$ cat src/rtl/mem_access_ctrl.sv
// Sequencer between the MEM stage and the data cache port. Drives one
// dbus request per load/store, stalls the pipeline while it is outstanding,
// places store bytes on their lanes and extends load results.
//
// Handshake: dreq.valid rises in BUSY and stays high with every field
// constant until dresp.data_ok is seen on a rising edge; addr_ok is ignored.
// On the MEM side, req_valid is held stable while stall=1, and the pipeline
// advances on the single DONE cycle (done=1, stall=0).

package common;
    typedef enum logic [2:0] {
        MSIZE1 = 3'd0,
        MSIZE2 = 3'd1,
        MSIZE4 = 3'd2,
        MSIZE8 = 3'd3
    } msize_t;

    typedef struct packed {
        logic        valid;
        logic [63:0] addr;
        msize_t      size;
        logic [7:0]  strobe;
        logic [63:0] data;
    } dbus_req_t;

    typedef struct packed {
        logic        addr_ok;
        logic        data_ok;
        logic [63:0] data;
    } dbus_resp_t;
endpackage

module mem_access_ctrl
    import common::*;
(
    input  logic        clk,
    input  logic        reset,
    input  logic        req_valid,
    input  logic        req_write,
    input  logic [2:0]  req_funct3,
    input  logic [63:0] req_addr,
    input  logic [63:0] req_wdata,
    output logic        stall,
    output logic        done,
    output logic        misaligned,
    output logic [63:0] rdata,
    output dbus_req_t   dreq,
    input  dbus_resp_t  dresp
);

    typedef enum logic [1:0] {
        IDLE = 2'd0,
        BUSY = 2'd1,
        DONE = 2'd2
    } state_t;

    state_t      state;
    state_t      state_next;

    logic [63:0] addr_q;
    logic [2:0]  funct3_q;
    logic        write_q;
    logic [63:0] wdata_q;
    logic        err_q;

    logic        req_misalign;
    logic        req_illegal;
    logic        req_err;
    logic        accept;

    logic [63:0] shifted;
    logic [63:0] load_ext;
    logic [7:0]  strobe_base;

    // addr_ok carries no meaning for this sequencer; valid is held until data_ok.
    logic        unused_addr_ok;
    assign unused_addr_ok = dresp.addr_ok;

    assign accept = (state == IDLE) && req_valid;

    // Classify the incoming request: alignment against its size, and funct3 legality.
    always_comb begin
        req_misalign = 1'b0;
        case (req_funct3[1:0])
            2'b00:   req_misalign = 1'b0;
            2'b01:   req_misalign = req_addr[0];
            2'b10:   req_misalign = |req_addr[1:0];
            default: req_misalign = |req_addr[2:0];
        endcase
        req_illegal = req_write ? req_funct3[2] : (req_funct3 == 3'b111);
        req_err     = req_misalign | req_illegal;
    end

    // State register.
    always_ff @(posedge clk) begin
        if (reset) begin
            state <= IDLE;
        end else begin
            state <= state_next;
        end
    end

    // Next-state and handshake outputs.
    always_comb begin
        state_next = state;
        done       = 1'b0;
        misaligned = 1'b0;
        case (state)
            IDLE: begin
                if (req_valid) begin
                    state_next = req_err ? DONE : BUSY;
                end
            end
            BUSY: begin
                if (dresp.data_ok) begin
                    state_next = DONE;
                end
            end
            DONE: begin
                done       = 1'b1;
                misaligned = err_q;
                state_next = IDLE;
            end
            default: state_next = IDLE;
        endcase
    end

    // Stall is combinational so the request cycle in IDLE already freezes the pipe.
    assign stall = req_valid && (state != DONE);

    // Latch the access when it is accepted; fields stay constant until the next one.
    always_ff @(posedge clk) begin
        if (reset) begin
            addr_q   <= '0;
            funct3_q <= '0;
            write_q  <= 1'b0;
            wdata_q  <= '0;
            err_q    <= 1'b0;
        end else if (accept) begin
            addr_q   <= req_addr;
            funct3_q <= req_funct3;
            write_q  <= req_write;
            wdata_q  <= req_wdata;
            err_q    <= req_err;
        end
    end

    // Lane select and sign/zero extension of the returning cache data.
    always_comb begin
        shifted  = dresp.data >> {addr_q[2:0], 3'b000};
        load_ext = shifted;
        case (funct3_q[1:0])
            2'b00:   load_ext = funct3_q[2] ? {56'd0, shifted[7:0]}
                                            : {{56{shifted[7]}}, shifted[7:0]};
            2'b01:   load_ext = funct3_q[2] ? {48'd0, shifted[15:0]}
                                            : {{48{shifted[15]}}, shifted[15:0]};
            2'b10:   load_ext = funct3_q[2] ? {32'd0, shifted[31:0]}
                                            : {{32{shifted[31]}}, shifted[31:0]};
            default: load_ext = shifted;
        endcase
    end

    // Load result register: cleared by error accesses, untouched by stores.
    always_ff @(posedge clk) begin
        if (reset) begin
            rdata <= '0;
        end else if (accept && req_err) begin
            rdata <= '0;
        end else if ((state == BUSY) && dresp.data_ok && !write_q) begin
            rdata <= load_ext;
        end
    end

    // Cache request: driven only while BUSY, zero otherwise.
    always_comb begin
        strobe_base = 8'h00;
        case (funct3_q[1:0])
            2'b00:   strobe_base = 8'h01;
            2'b01:   strobe_base = 8'h03;
            2'b10:   strobe_base = 8'h0F;
            default: strobe_base = 8'hFF;
        endcase

        dreq = '0;
        if (state == BUSY) begin
            dreq.valid = 1'b1;
            dreq.addr  = addr_q;
            dreq.size  = msize_t'({1'b0, funct3_q[1:0]});
            if (write_q) begin
                dreq.strobe = strobe_base << addr_q[2:0];
                dreq.data   = wdata_q << {addr_q[2:0], 3'b000};
            end
        end
    end

endmodule

$ cat config.mk
export PLATFORM = asap7
export DESIGN_NAME = mem_access_ctrl
export DESIGN_NICKNAME = d
export VERILOG_FILES = /design/src/rtl/mem_access_ctrl.sv
export SDC_FILE = /design/constraint.sdc
export NUM_CORES = 1
export LEC_CHECK = 0
export BUFFER_PORTS_ARGS = -buffer_cell BUFx2_ASAP7_75t_R
export CORE_MARGIN = 1.2
export CORE_UTILIZATION = 45
export CORNER = TC
export CTS_CLUSTER_SIZE = 14
export DETAILED_ROUTE_END_ITERATION = 12
export PLACE_DENSITY_LB_ADDON = 0.08
export SLEW_MARGIN = 5
export SYNTH_ARGS = -nofsm -noshare
export SYNTH_HDL_FRONTEND = slang
export SYNTH_SLANG_ARGS = --single-unit
$ cat constraint.sdc
# times in ps, capacitances in fF
create_clock -name clk -period 580 [get_ports clk]
set_input_delay 29 -clock clk [delete_from_list [all_inputs] [get_ports clk]]
set_output_delay 29 -clock clk [all_outputs]
set_load 0.5 [all_outputs]
==> results.md, run 1 <==
* Status: finished, final reports clean
* DR WL/cell at 2.53 um
* Pre-CTS setup slack at 140 ps
* Setup slack after layout at 39.3 ps
* Logic pwr share at 0.323
* Clock Latency Late Sink at 92 ps
* Post-Syn Nets at 1753
* TritonCTS buffer count at 17
* VDD IR max at 2310 uV
* DRT M2 WL at 1.96 mm
* Clock network power share at 0.289
* Final Hold Vio Count at 0
* Static Leakage at 219 nW
* Seq pwr share at 0.389
* Largest net degree at the start of global routing at 122
* Area grow syn2layout at 31.7%
* Vias at 17.5k
* Wire length of the first global-routing pass at 8.76 mm
* Mapped cell area at 185 um2
* Startpoint Class: flip-flop
* Total gr overflow at 0
* Placed Cells at 1980
* Non-Filler Instances at 2368
* CTS tree: built
* Final setup violation count at 0
* Via density at 7.39
* Pwr per Cell Area at 4980 nW/um2
* Fillers at 2298
* GR Util All Layers at 0.136
* Synth warn at 1
* Worst-path maximum fanout at 21
* Fin Clk Skew at 7.40 ps
* Clk buf depth at 2
* WP data arrival at 512 ps
* Slew Limit Fails at 0
* Hold Crit Class: input pin to flip-flop
* Kind of critical path: flip-flop to output pin
* Synthesized area per cell at 0.119 um2
* Final core occ at 0.603
* WHS at 6.08 ps
* Period utilization at 0.932
* Worst-Margin Slew at 241 ps
* Core Box Area at 404 um2
* Post-DRT Antenna Nets at 0
* Vias in the first global route at 16.2k
* Vert. Die Dim at 22.7 um
* # Max-Cap Violations at 0
* DIE AREA at 514 um2
* Final TNS setup at 0 ps
* Row count at 74
* RePlAce Congestion at 0.592
* RSZ-0062 raised after global routing: false
* CTS clock-pin slew for the worst setup and hold paths at 21 ps
* Top_reg_cell synth: DFFHQNx1
* Drt drc at 0
* Antenna diodes at 0
* Cell Int Power at 0.808 mW
* Fmax at 1.85 GHz
* DRT Pass-1 Iters at 5
* Routed wl M3 at 3.02 mm
* Slew Limit Headroom at 0.246
* Port Buffer Count at 405
* Synthesis-stage register bit count at 199
* Chip Width at 22.7 um
* Initial Util at 0.458
* Switching portion of total power at 0.333
* Fraction of layout cells with a size suffix above 1 at 0.573
* Dpl hpwl at 4.28 mm
* Crit end category: output pin
* I/O Pins at 408
* WL M4 at 645 um
* Sequential area share after synthesis at 0.314
* Clk sinks at 199
* CP required at 551 ps
* Mapped Cells at 1552
* DRT iter0 DRCs at 502
* Nets at 2408
* Ys async rst share at 0
* Distinct cells, synth at 37
* Setup repair bufs after CTS at 0
* Root Buffer: BUFx4
* Minimum clock period at 541 ps
* P_sw at 0.404 mW
* H-tree depth at 4
* Post-Route WL at 5.99 mm
[registers in the layout, indices dropped and copies added, names as in the netlist]
name	count
write_q	1
funct3_q	3
addr_q	64
err_q	1
state	2
rdata	64
wdata_q	64
[cells in the mapped netlist (20+ instances only)]
cell type    n  area (um2)
NAND2x1    240        21.0
AND2x2     114        9.97
OR2x2       52        4.55
INVx1      125        5.47
OA21x2      44        4.49
AND3x1      39        3.41
AO21x1     122        10.7
AOI221x1    33        6.74
AO22x1      29        3.81
BUFx2      136        9.91
NOR2x1      84        7.35
AOI21x1     20        2.33
OA211x2    225        26.2
DFFHQNx1   199        58.0
[logic make-up after synthesis]
logic type             synth area share
buffers and inverters            0.0916
other                          0.000237
flip-flops                        0.314
AND/OR/NAND/NOR                   0.268
AO/OA/AOI/OAI                     0.326
[layout make-up]
| cell class | instances | area (um2) | share of cell area |
|---|---|---|---|
| clock buffer | 18 | 3.81 | 0.0156 |
| timing repair buffer | 784 | 58.0 | 0.238 |
| tie | 1 | 0.0437 | 0.000180 |
| clock inverter | 14 | 3.51 | 0.0144 |
| inverter | 129 | 5.76 | 0.0237 |
| tap | 148 | 4.32 | 0.0177 |
| sequential | 199 | 58.1 | 0.239 |
| multi-input combinational | 1075 | 110 | 0.451 |
[routing by layer]
metal,vias up,share of wire,track usage
M1,6681,-,-
M2,9372,0.33,0.271
M3,1161,0.50,0.289
M4,288,0.11,0.0473
M5,0,0.061,0.0533
M6,0,0,0
M7,-,0,0
[worst max-delay path, cell delays in order, from the launching register on]
cell and delay, ps:
DFFHQNx2 98, INVx1 78, NOR2x1 94, NAND2x1 91, NOR2x1 24, BUFx2 25
[stage by stage]
step | total power, mW | cell area [um2]
after CTS | 1.21 | 242
after global routing | 1.24 | 243
after detailed placement | 0.824 | 210
after global placement | 0.822 | 210
after floorplan | 0.763 | 185
final | 1.21 | 243
[power by group through the flow]
| stage | registers, mW | clock network [mW] | logic (mW) |
|---|---|---|---|
| 2_1_floorplan | 0.481 | 0 | 0.282 |
| 3_3_place_gp | 0.486 | 0 | 0.336 |
| 4_1_cts | 0.471 | 0.352 | 0.385 |
| 5_1_grt | 0.472 | 0.363 | 0.406 |
| 3_5_place_dp | 0.486 | 0 | 0.338 |
| 6_report | 0.471 | 0.350 | 0.391 |
[final timing paths]
kind,start,end,slack (ps),depth (start not counted)
worst max register to register,addr_q[1]$_SDFFE_PP0P_,rdata[32]$_SDFFE_PP0P_,120,7
worst min-delay path,req_wdata[1],wdata_q[1]$_SDFFE_PP0P_,6,4
worst min register to register,rdata[34]$_SDFFE_PP0P_,rdata[34]$_SDFFE_PP0P_,61,1
worst max-delay path,addr_q[2]$_SDFFE_PP0P_,dreq[4],39,5
[layout by cell type, fill, tap and decap left out, drive strengths merged, types with 39 or more instances in the layout]
| master | n |
|---|---|
| BUF | 802 |
| NAND2 | 241 |
| OA211 | 225 |
| DFFHQN | 199 |
| INV | 135 |
| AO21 | 123 |
| AND2 | 116 |
| NOR2 | 84 |
| OR2 | 52 |
| OA21 | 44 |
| AND3 | 39 |
[repair_timing]
item | CTS | global route
gates resized for setup | 0 | 0
hold endpoints to repair | 159 | 12
hold buffers | 344 | 12
No activity file was read; power rests on OpenSTA's default activity.
==> inputs of run 2 (changes only) <==
--- a/config.mk
+++ b/config.mk
@@ -7,7 +7,7 @@
 export LEC_CHECK = 0
 export BUFFER_PORTS_ARGS = -buffer_cell BUFx2_ASAP7_75t_R
 export CORE_MARGIN = 1.2
-export CORE_UTILIZATION = 45
+export CORE_UTILIZATION = 40
 export CORNER = TC
 export CTS_CLUSTER_SIZE = 14
 export DETAILED_ROUTE_END_ITERATION = 12
==> run 2 against run 1 <==
The flow now finishes with violations (max-slew violations); global-route usage fell by 1.1 points; final cell count fell by 4.7%; critical path depth did not move; highest routed layer is now M6.
==> results.md, run 2 (synthesized netlist as in run 1, its figures left out) <==
* # Max-Cap Violations at 0 (unchanged)
* Logic pwr share at 0.278 (was 0.323)
* Vias in the first global route at 15.5k (was 16.2k)
* Via density at 7.49 (was 7.39)
* P_sw at 0.396 mW (was 0.404 mW)
* Crit end category: output pin (unchanged)
* Final setup violation count at 0 (unchanged)
* Static Leakage at 214 nW (was 219 nW)
* Final Hold Vio Count at 0 (unchanged)
* Largest regs: addr_q (64), rdata (64), wdata_q (64) (unchanged)
* Worst-Margin Slew at 351 ps (was 241 ps)
* Clock Latency Late Sink at 84 ps (was 92 ps)
* Drt drc at 0 (unchanged)
* CTS resizes at 0 (unchanged)
* Final core occ at 0.518 (was 0.603)
* Routed wl M3 at 3.00 mm (was 3.02 mm)
* Kind of critical path: flip-flop to output pin (unchanged)
* R2R depth at 6 (was 7)
* Max incr delay on CP at 98 ps (about the same)
* Fmax at 1.84 GHz (was 1.85 GHz)
* CP dominant cell by count: NOR2x1 (unchanged)
* Area after DPL at 210 um2 (about the same)
* CP required at 551 ps (about the same)
* Setup repair bufs after CTS at 0 (unchanged)
* Period utilization at 0.937 (was 0.932)
* Cell family with most CP delay: simple AND/OR/NAND/NOR gates (unchanged)
* Row count at 79 (was 74)
* Total gr overflow at 0 (unchanged)
* Post-CTS Hold Buffers at 237 (was 344)
* WP data arrival at 515 ps (was 512 ps)
* DRT M2 WL at 2.02 mm (was 1.96 mm)
* WHS at 3.62 ps (was 6.08 ps)
* WL M4 at 628 um (was 645 um)
* Startpoint Class: flip-flop (unchanged)
* Vias at 16.9k (was 17.5k)
* Hold path start: dresp[62] (was req_wdata[1])
* Antenna diodes at 0 (unchanged)
* DR WL/cell at 2.67 um (was 2.53 um)
* RePlAce Congestion at 0.586 (was 0.592)
* Area grow syn2layout at 28.1% (was 31.7%)
* Post-DRT Antenna Nets at 0 (unchanged)
* Worst-path maximum fanout at 21 (unchanged)
* Switching portion of total power at 0.299 (was 0.333)
* Fin Clk Skew at 6.69 ps (was 7.40 ps)
* Clk buf depth at 2 (unchanged)
* Core Box Area at 457 um2 (was 404 um2)
* Crit path buffers/inverters at 2 (unchanged)
* Root Buffer: BUFx8 (was BUFx4)
* Slowest-stage cell, CP: NOR2x1 (was DFFHQNx2)
* Port Buffer Count at 405 (unchanged)
* Setup slack after layout at 36.5 ps (was 39.3 ps)
* RSZ-0062 raised after global routing: false (unchanged)
* Seq pwr share at 0.359 (was 0.389)
* TritonCTS buffer count at 17 (unchanged)
* Cell Int Power at 0.930 mW (was 0.808 mW)
* Violated checks: max-slew violations
* Final instance area at 237 um2 (was 243 um2)
* CTS clock-pin slew for the worst setup and hold paths at 17 ps (was 21 ps)
* I/O Pins at 408 (unchanged)
* Vert. Die Dim at 23.9 um (was 22.7 um)
* Hold Crit Class: input pin to flip-flop (unchanged)
* H-tree depth at 4 (unchanged)
* Chip Width at 23.9 um (was 22.7 um)
* Dpl hpwl at 4.39 mm (was 4.28 mm)
* DIE AREA at 571 um2 (was 514 um2)
* R2R Setup Slk at 111 ps (was 120 ps)
* Largest net degree at the start of global routing at 125 (was 122)
* Pre-CTS setup slack at 131 ps (was 140 ps)
* Final TNS setup at 0 ps (unchanged)
* Clock network power share at 0.363 (was 0.289)
* Pwr per Cell Area at 5600 nW/um2 (was 4980 nW/um2)
* DRT iter0 DRCs at 506 (was 502)
* Most common cell after layout, fill and taps aside: BUFx2 (unchanged)
* Initial Util at 0.404 (was 0.458)
* Wire length of the first global-routing pass at 8.79 mm (was 8.76 mm)
* Min-Delay Endpoint: rdata[62]$_SDFFE_PP0P_ (was wdata_q[1]$_SDFFE_PP0P_)
* Fraction of layout cells with a size suffix above 1 at 0.549 (was 0.573)
* Slew Limit Headroom at -0.0976 (was 0.246)
* Nets at 2287 (was 2408)
* Non-Filler Instances at 2257 (was 2368)
* Status: finished with violations (was finished, final reports clean)
* Placed Cells at 1987 (was 1980)
* Hold depth at 4 (unchanged)
* VDD IR max at 2840 uV (was 2310 uV)
* Minimum clock period at 544 ps (was 541 ps)
* Most frequent cells in the layout: BUFx2 (644), NAND2x1 (240), OA211x2 (225) (was BUFx2 (761), NAND2x1 (240), OA211x2 (225))
* Slew Limit Fails at 33 (was 0)
* DRT Pass-1 Iters at 5 (unchanged)
* Clk sinks at 199 (unchanged)
* R2R Path End: rdata[56]$_SDFFE_PP0P_ (was rdata[32]$_SDFFE_PP0P_)
* GR Util All Layers at 0.124 (was 0.136)
* Power Total at 1.33 mW (was 1.21 mW)
* Post-Route WL at 6.02 mm (was 5.99 mm)
* Critical R2R Launch: addr_q[1]$_SDFFE_PP0P_ (unchanged)
* CTS tree: built (unchanged)
* Worst-path cell chain: INVx1 -> NOR2x1 -> NAND2x1 -> NOR2x1 -> BUFx2 (unchanged)
## run 2: metal layers
metal,up-vias,part of all wire,GRT usage
M3,1146,0.50,0.260
M4,304,0.10,0.0460
M7,-,0,0
M5,2,0.061,0.0492
M6,0,0.00033,0
M2,9012,0.33,0.251
M1,6439,-,-
## run 2: power groups by stage
stage,sequential (mW),combinational [mW],clock [mW]
4_1_cts,0.477,0.365,0.484
3_3_place_gp,0.489,0.335,0
2_1_floorplan,0.481,0.282,0
6_report,0.476,0.369,0.481
3_5_place_dp,0.489,0.336,0
5_1_grt,0.478,0.384,0.497
## run 2: worst min-delay path, cell delays in order
cell and delay (ps):
BUFx2 15, BUFx2 23, NAND2x1 17, AOI221x1 15
## run 2: worst max-delay path by stage
stage | from | end | depth (start not counted)
6_report | addr_q[2]$_SDFFE_PP0P_ | dreq[7] | 5
4_1_cts | addr_q[2]$_SDFFE_PP0P_ | dreq[6] | 5
5_1_grt | addr_q[2]$_SDFFE_PP0P_ | dreq[4] | 5
2_1_floorplan | addr_q[0]$_SDFFE_PP0P_ | dreq[51] | 7
3_3_place_gp | addr_q[1]$_SDFFE_PP0P_ | rdata[62]$_SDFFE_PP0P_ | 6
3_5_place_dp | addr_q[1]$_SDFFE_PP0P_ | rdata[57]$_SDFFE_PP0P_ | 6
## run 2: cell type report
class	instances	area, um2
sequential	199	58.1
tap	158	4.61
inverter	129	5.76
timing repair buffer	663	49.1
tie	1	0.0437
clock buffer	25	7.65
multi-input combinational	1075	110
clock inverter	7	1.71
fill	2529	221
==> inputs of run 3 (changes only) <==
--- a/config.mk
+++ b/config.mk
@@ -12,6 +12,7 @@
 export CTS_CLUSTER_SIZE = 14
 export DETAILED_ROUTE_END_ITERATION = 12
 export PLACE_DENSITY_LB_ADDON = 0.08
+export REMOVE_ABC_BUFFERS = 1
 export SLEW_MARGIN = 5
 export SYNTH_ARGS = -nofsm -noshare
 export SYNTH_HDL_FRONTEND = slang
==> run 3 against run 2 <==
The flow now finishes without violations; non-clock buffer count increased by 10; flip-flop and latch count is the same; final cell count rose by 0.44%; setup slack improved by 29 ps; core utilization increased by 0.083 points; global-route usage is 0.22 points lower; clock-buffer cell count shrank 1; design area grew 0.16%; die area unchanged; total power shrank 3.1%; register-to-register slack got worse by 9 ps; critical path depth is 2 higher; critical path type unchanged.
==> results.md, run 3 (synthesized netlist as in run 1, its figures left out) <==
* Status: finished, final reports clean (was finished with violations)
* Nets at 2297 (was 2287)
* Kind of critical path: flip-flop to output pin (unchanged)
* DRT M2 WL at 2.20 mm (was 2.02 mm)
* VDD IR max at 2690 uV (was 2840 uV)
* DIE AREA at 571 um2 (unchanged)
* Hold depth at 4 (unchanged)
* Vias in the first global route at 15.5k (about the same)
* Static Leakage at 215 nW (was 214 nW)
* Post-Route WL at 5.93 mm (was 6.02 mm)
* Non-Filler Instances at 2267 (was 2257)
* # Max-Cap Violations at 0 (unchanged)
* R2R Path End: rdata[50]$_SDFFE_PP0P_ (was rdata[56]$_SDFFE_PP0P_)
* Worst setup startpoint: addr_q[0]$_SDFFE_PP0P_ (was addr_q[2]$_SDFFE_PP0P_)
* Area after DPL at 210 um2 (about the same)
* Worst-path maximum fanout at 72 (was 21)
* Crit end category: output pin (unchanged)
* Routed wl M3 at 2.72 mm (was 3.00 mm)
* WP data arrival at 486 ps (was 515 ps)
* DR WL/cell at 2.62 um (was 2.67 um)
* Fin Clk Skew at 6.75 ps (was 6.69 ps)
* Final instance area at 237 um2 (about the same)
* Clk buf depth at 2 (unchanged)
* H-tree depth at 4 (unchanged)
* Port Buffer Count at 405 (unchanged)
* Pwr per Cell Area at 5420 nW/um2 (was 5600 nW/um2)
* CTS resizes at 0 (unchanged)
* Dpl hpwl at 3.97 mm (was 4.39 mm)
* DRT Pass-1 Iters at 4 (was 5)
* R2R Setup Slk at 103 ps (was 111 ps)
* Final Hold Vio Count at 0 (unchanged)
* RSZ-0062 raised after global routing: false (unchanged)
* I/O Pins at 408 (unchanged)
* TritonCTS buffer count at 17 (unchanged)
* Clk sinks at 199 (unchanged)
* Largest regs: addr_q (64), rdata (64), wdata_q (64) (unchanged)
* Drt drc at 0 (unchanged)
* Row count at 79 (unchanged)
* Initial Util at 0.404 (unchanged)
* Fraction of layout cells with a size suffix above 1 at 0.551 (was 0.549)
* RePlAce Congestion at 0.566 (was 0.586)
* Placed Cells at 1987 (unchanged)
* Setup repair bufs after CTS at 0 (unchanged)
* Startpoint Class: flip-flop (unchanged)
* Via density at 7.43 (was 7.49)
* Area grow syn2layout at 28.3% (was 28.1%)
* GR Util All Layers at 0.122 (was 0.124)
* CTS tree: built (unchanged)
* CTS clock-pin slew for the worst setup and hold paths at 15 ps (was 17 ps)
* Post-DRT Antenna Nets at 0 (unchanged)
* Final setup violation count at 0 (unchanged)
* Minimum clock period at 515 ps (was 544 ps)
* Worst-Margin Slew at 262 ps (was 351 ps)
* Clock Latency Late Sink at 83 ps (was 84 ps)
* Root Buffer: BUFx8 (unchanged)
* Wire length of the first global-routing pass at 8.68 mm (was 8.79 mm)
* DRT iter0 DRCs at 347 (was 506)
* Period utilization at 0.888 (was 0.937)
* CP required at 551 ps (about the same)
* Critical R2R Launch: addr_q[0]$_SDFFE_PP0P_ (was addr_q[1]$_SDFFE_PP0P_)
* Vert. Die Dim at 23.9 um (unchanged)
* Hold Crit Class: input pin to flip-flop (unchanged)
* Most frequent cells in the layout: BUFx2 (653), NAND2x1 (240), OA211x2 (225) (was BUFx2 (644), NAND2x1 (240), OA211x2 (225))
* Vias at 16.8k (was 16.9k)
* Chip Width at 23.9 um (unchanged)
* Total gr overflow at 0 (unchanged)
* Most common cell after layout, fill and taps aside: BUFx2 (unchanged)
* R2R depth at 7 (was 6)
* End point of the critical path: dreq[35] (was dreq[7])
* Fmax at 1.94 GHz (was 1.84 GHz)
* Slew Limit Fails at 0 (was 33)
* WL M4 at 675 um (was 628 um)
* Largest net degree at the start of global routing at 130 (was 125)
* Slew Limit Headroom at 0.182 (was -0.0976)
* Max Used Layer: M5 (was M6)
* Core Box Area at 457 um2 (unchanged)
* Antenna diodes at 0 (unchanged)
run 3: routing by layer:
layer / up-vias / track usage
M7: - / 0
M6: 0 / 0
M5: 0 / 0.0445
M4: 283 / 0.0544
M3: 1091 / 0.233
M2: 9013 / 0.268
M1: 6459 / -
run 3: worst min path at each step:
stage	startpoint	endpoint	slack (ps)
6_report	dresp[59]	rdata[59]$_SDFFE_PP0P_	5
5_1_grt	req_funct3[1]	funct3_q[1]$_SDFFE_PP0P_	1
4_1_cts	dresp[59]	rdata[59]$_SDFFE_PP0P_	1
3_5_place_dp	rdata[56]$_SDFFE_PP0P_	rdata[56]$_SDFFE_PP0P_	61
3_3_place_gp	rdata[61]$_SDFFE_PP0P_	rdata[61]$_SDFFE_PP0P_	61
2_1_floorplan	dresp[64]	state[0]$_SDFFE_PP0P_	41
run 3: cell type report:
type,instances,area [um2]
multi-input cells,1075,110
flip-flops and latches,199,58.1
tie cells,1,0.0437
clock inverters,8,1.30
well taps,158,4.61
repair buffers,673,50.7
inverters,129,5.77
fillers,2489,220
clock buffers,24,6.85
run 3: per-stage QoR:
stage	util	power [mW]	setup slack [ps]	hold WS (ps)	setup TNS, ps
after floorplan	-	0.789	-624	41.1	-102985
after global placement	0.460	0.821	123	61.3	0
after detailed placement	0.460	0.822	119	60.7	0
after CTS	0.517	1.29	87.8	1.36	0
after global routing	0.518	1.32	57.8	1.23	0
final	0.518	1.29	65.0	5.03	0
run 3: worst max-delay path, cell delays in order (launching register included):
cell	delay [ps]
DFFHQNx3	104
BUFx6f	43
BUFx24	50
OA211x2	70
AO21x1	23
AO21x1	20
AND2x2	21
BUFx2	20
run 3: power by group:
group | switching [mW] | leakage, nW | internal (mW)
Sequential | 0.0282 | 44.9 | 0.447
Clock | 0.182 | 11.8 | 0.259
Combinational | 0.177 | 158 | 0.192
run 3: repair_timing:
item | CTS | global route
endpoints found under the hold margin | 149 | 0
hold buffers | 246 | 0
setup endpoints to repair | 0 | 0
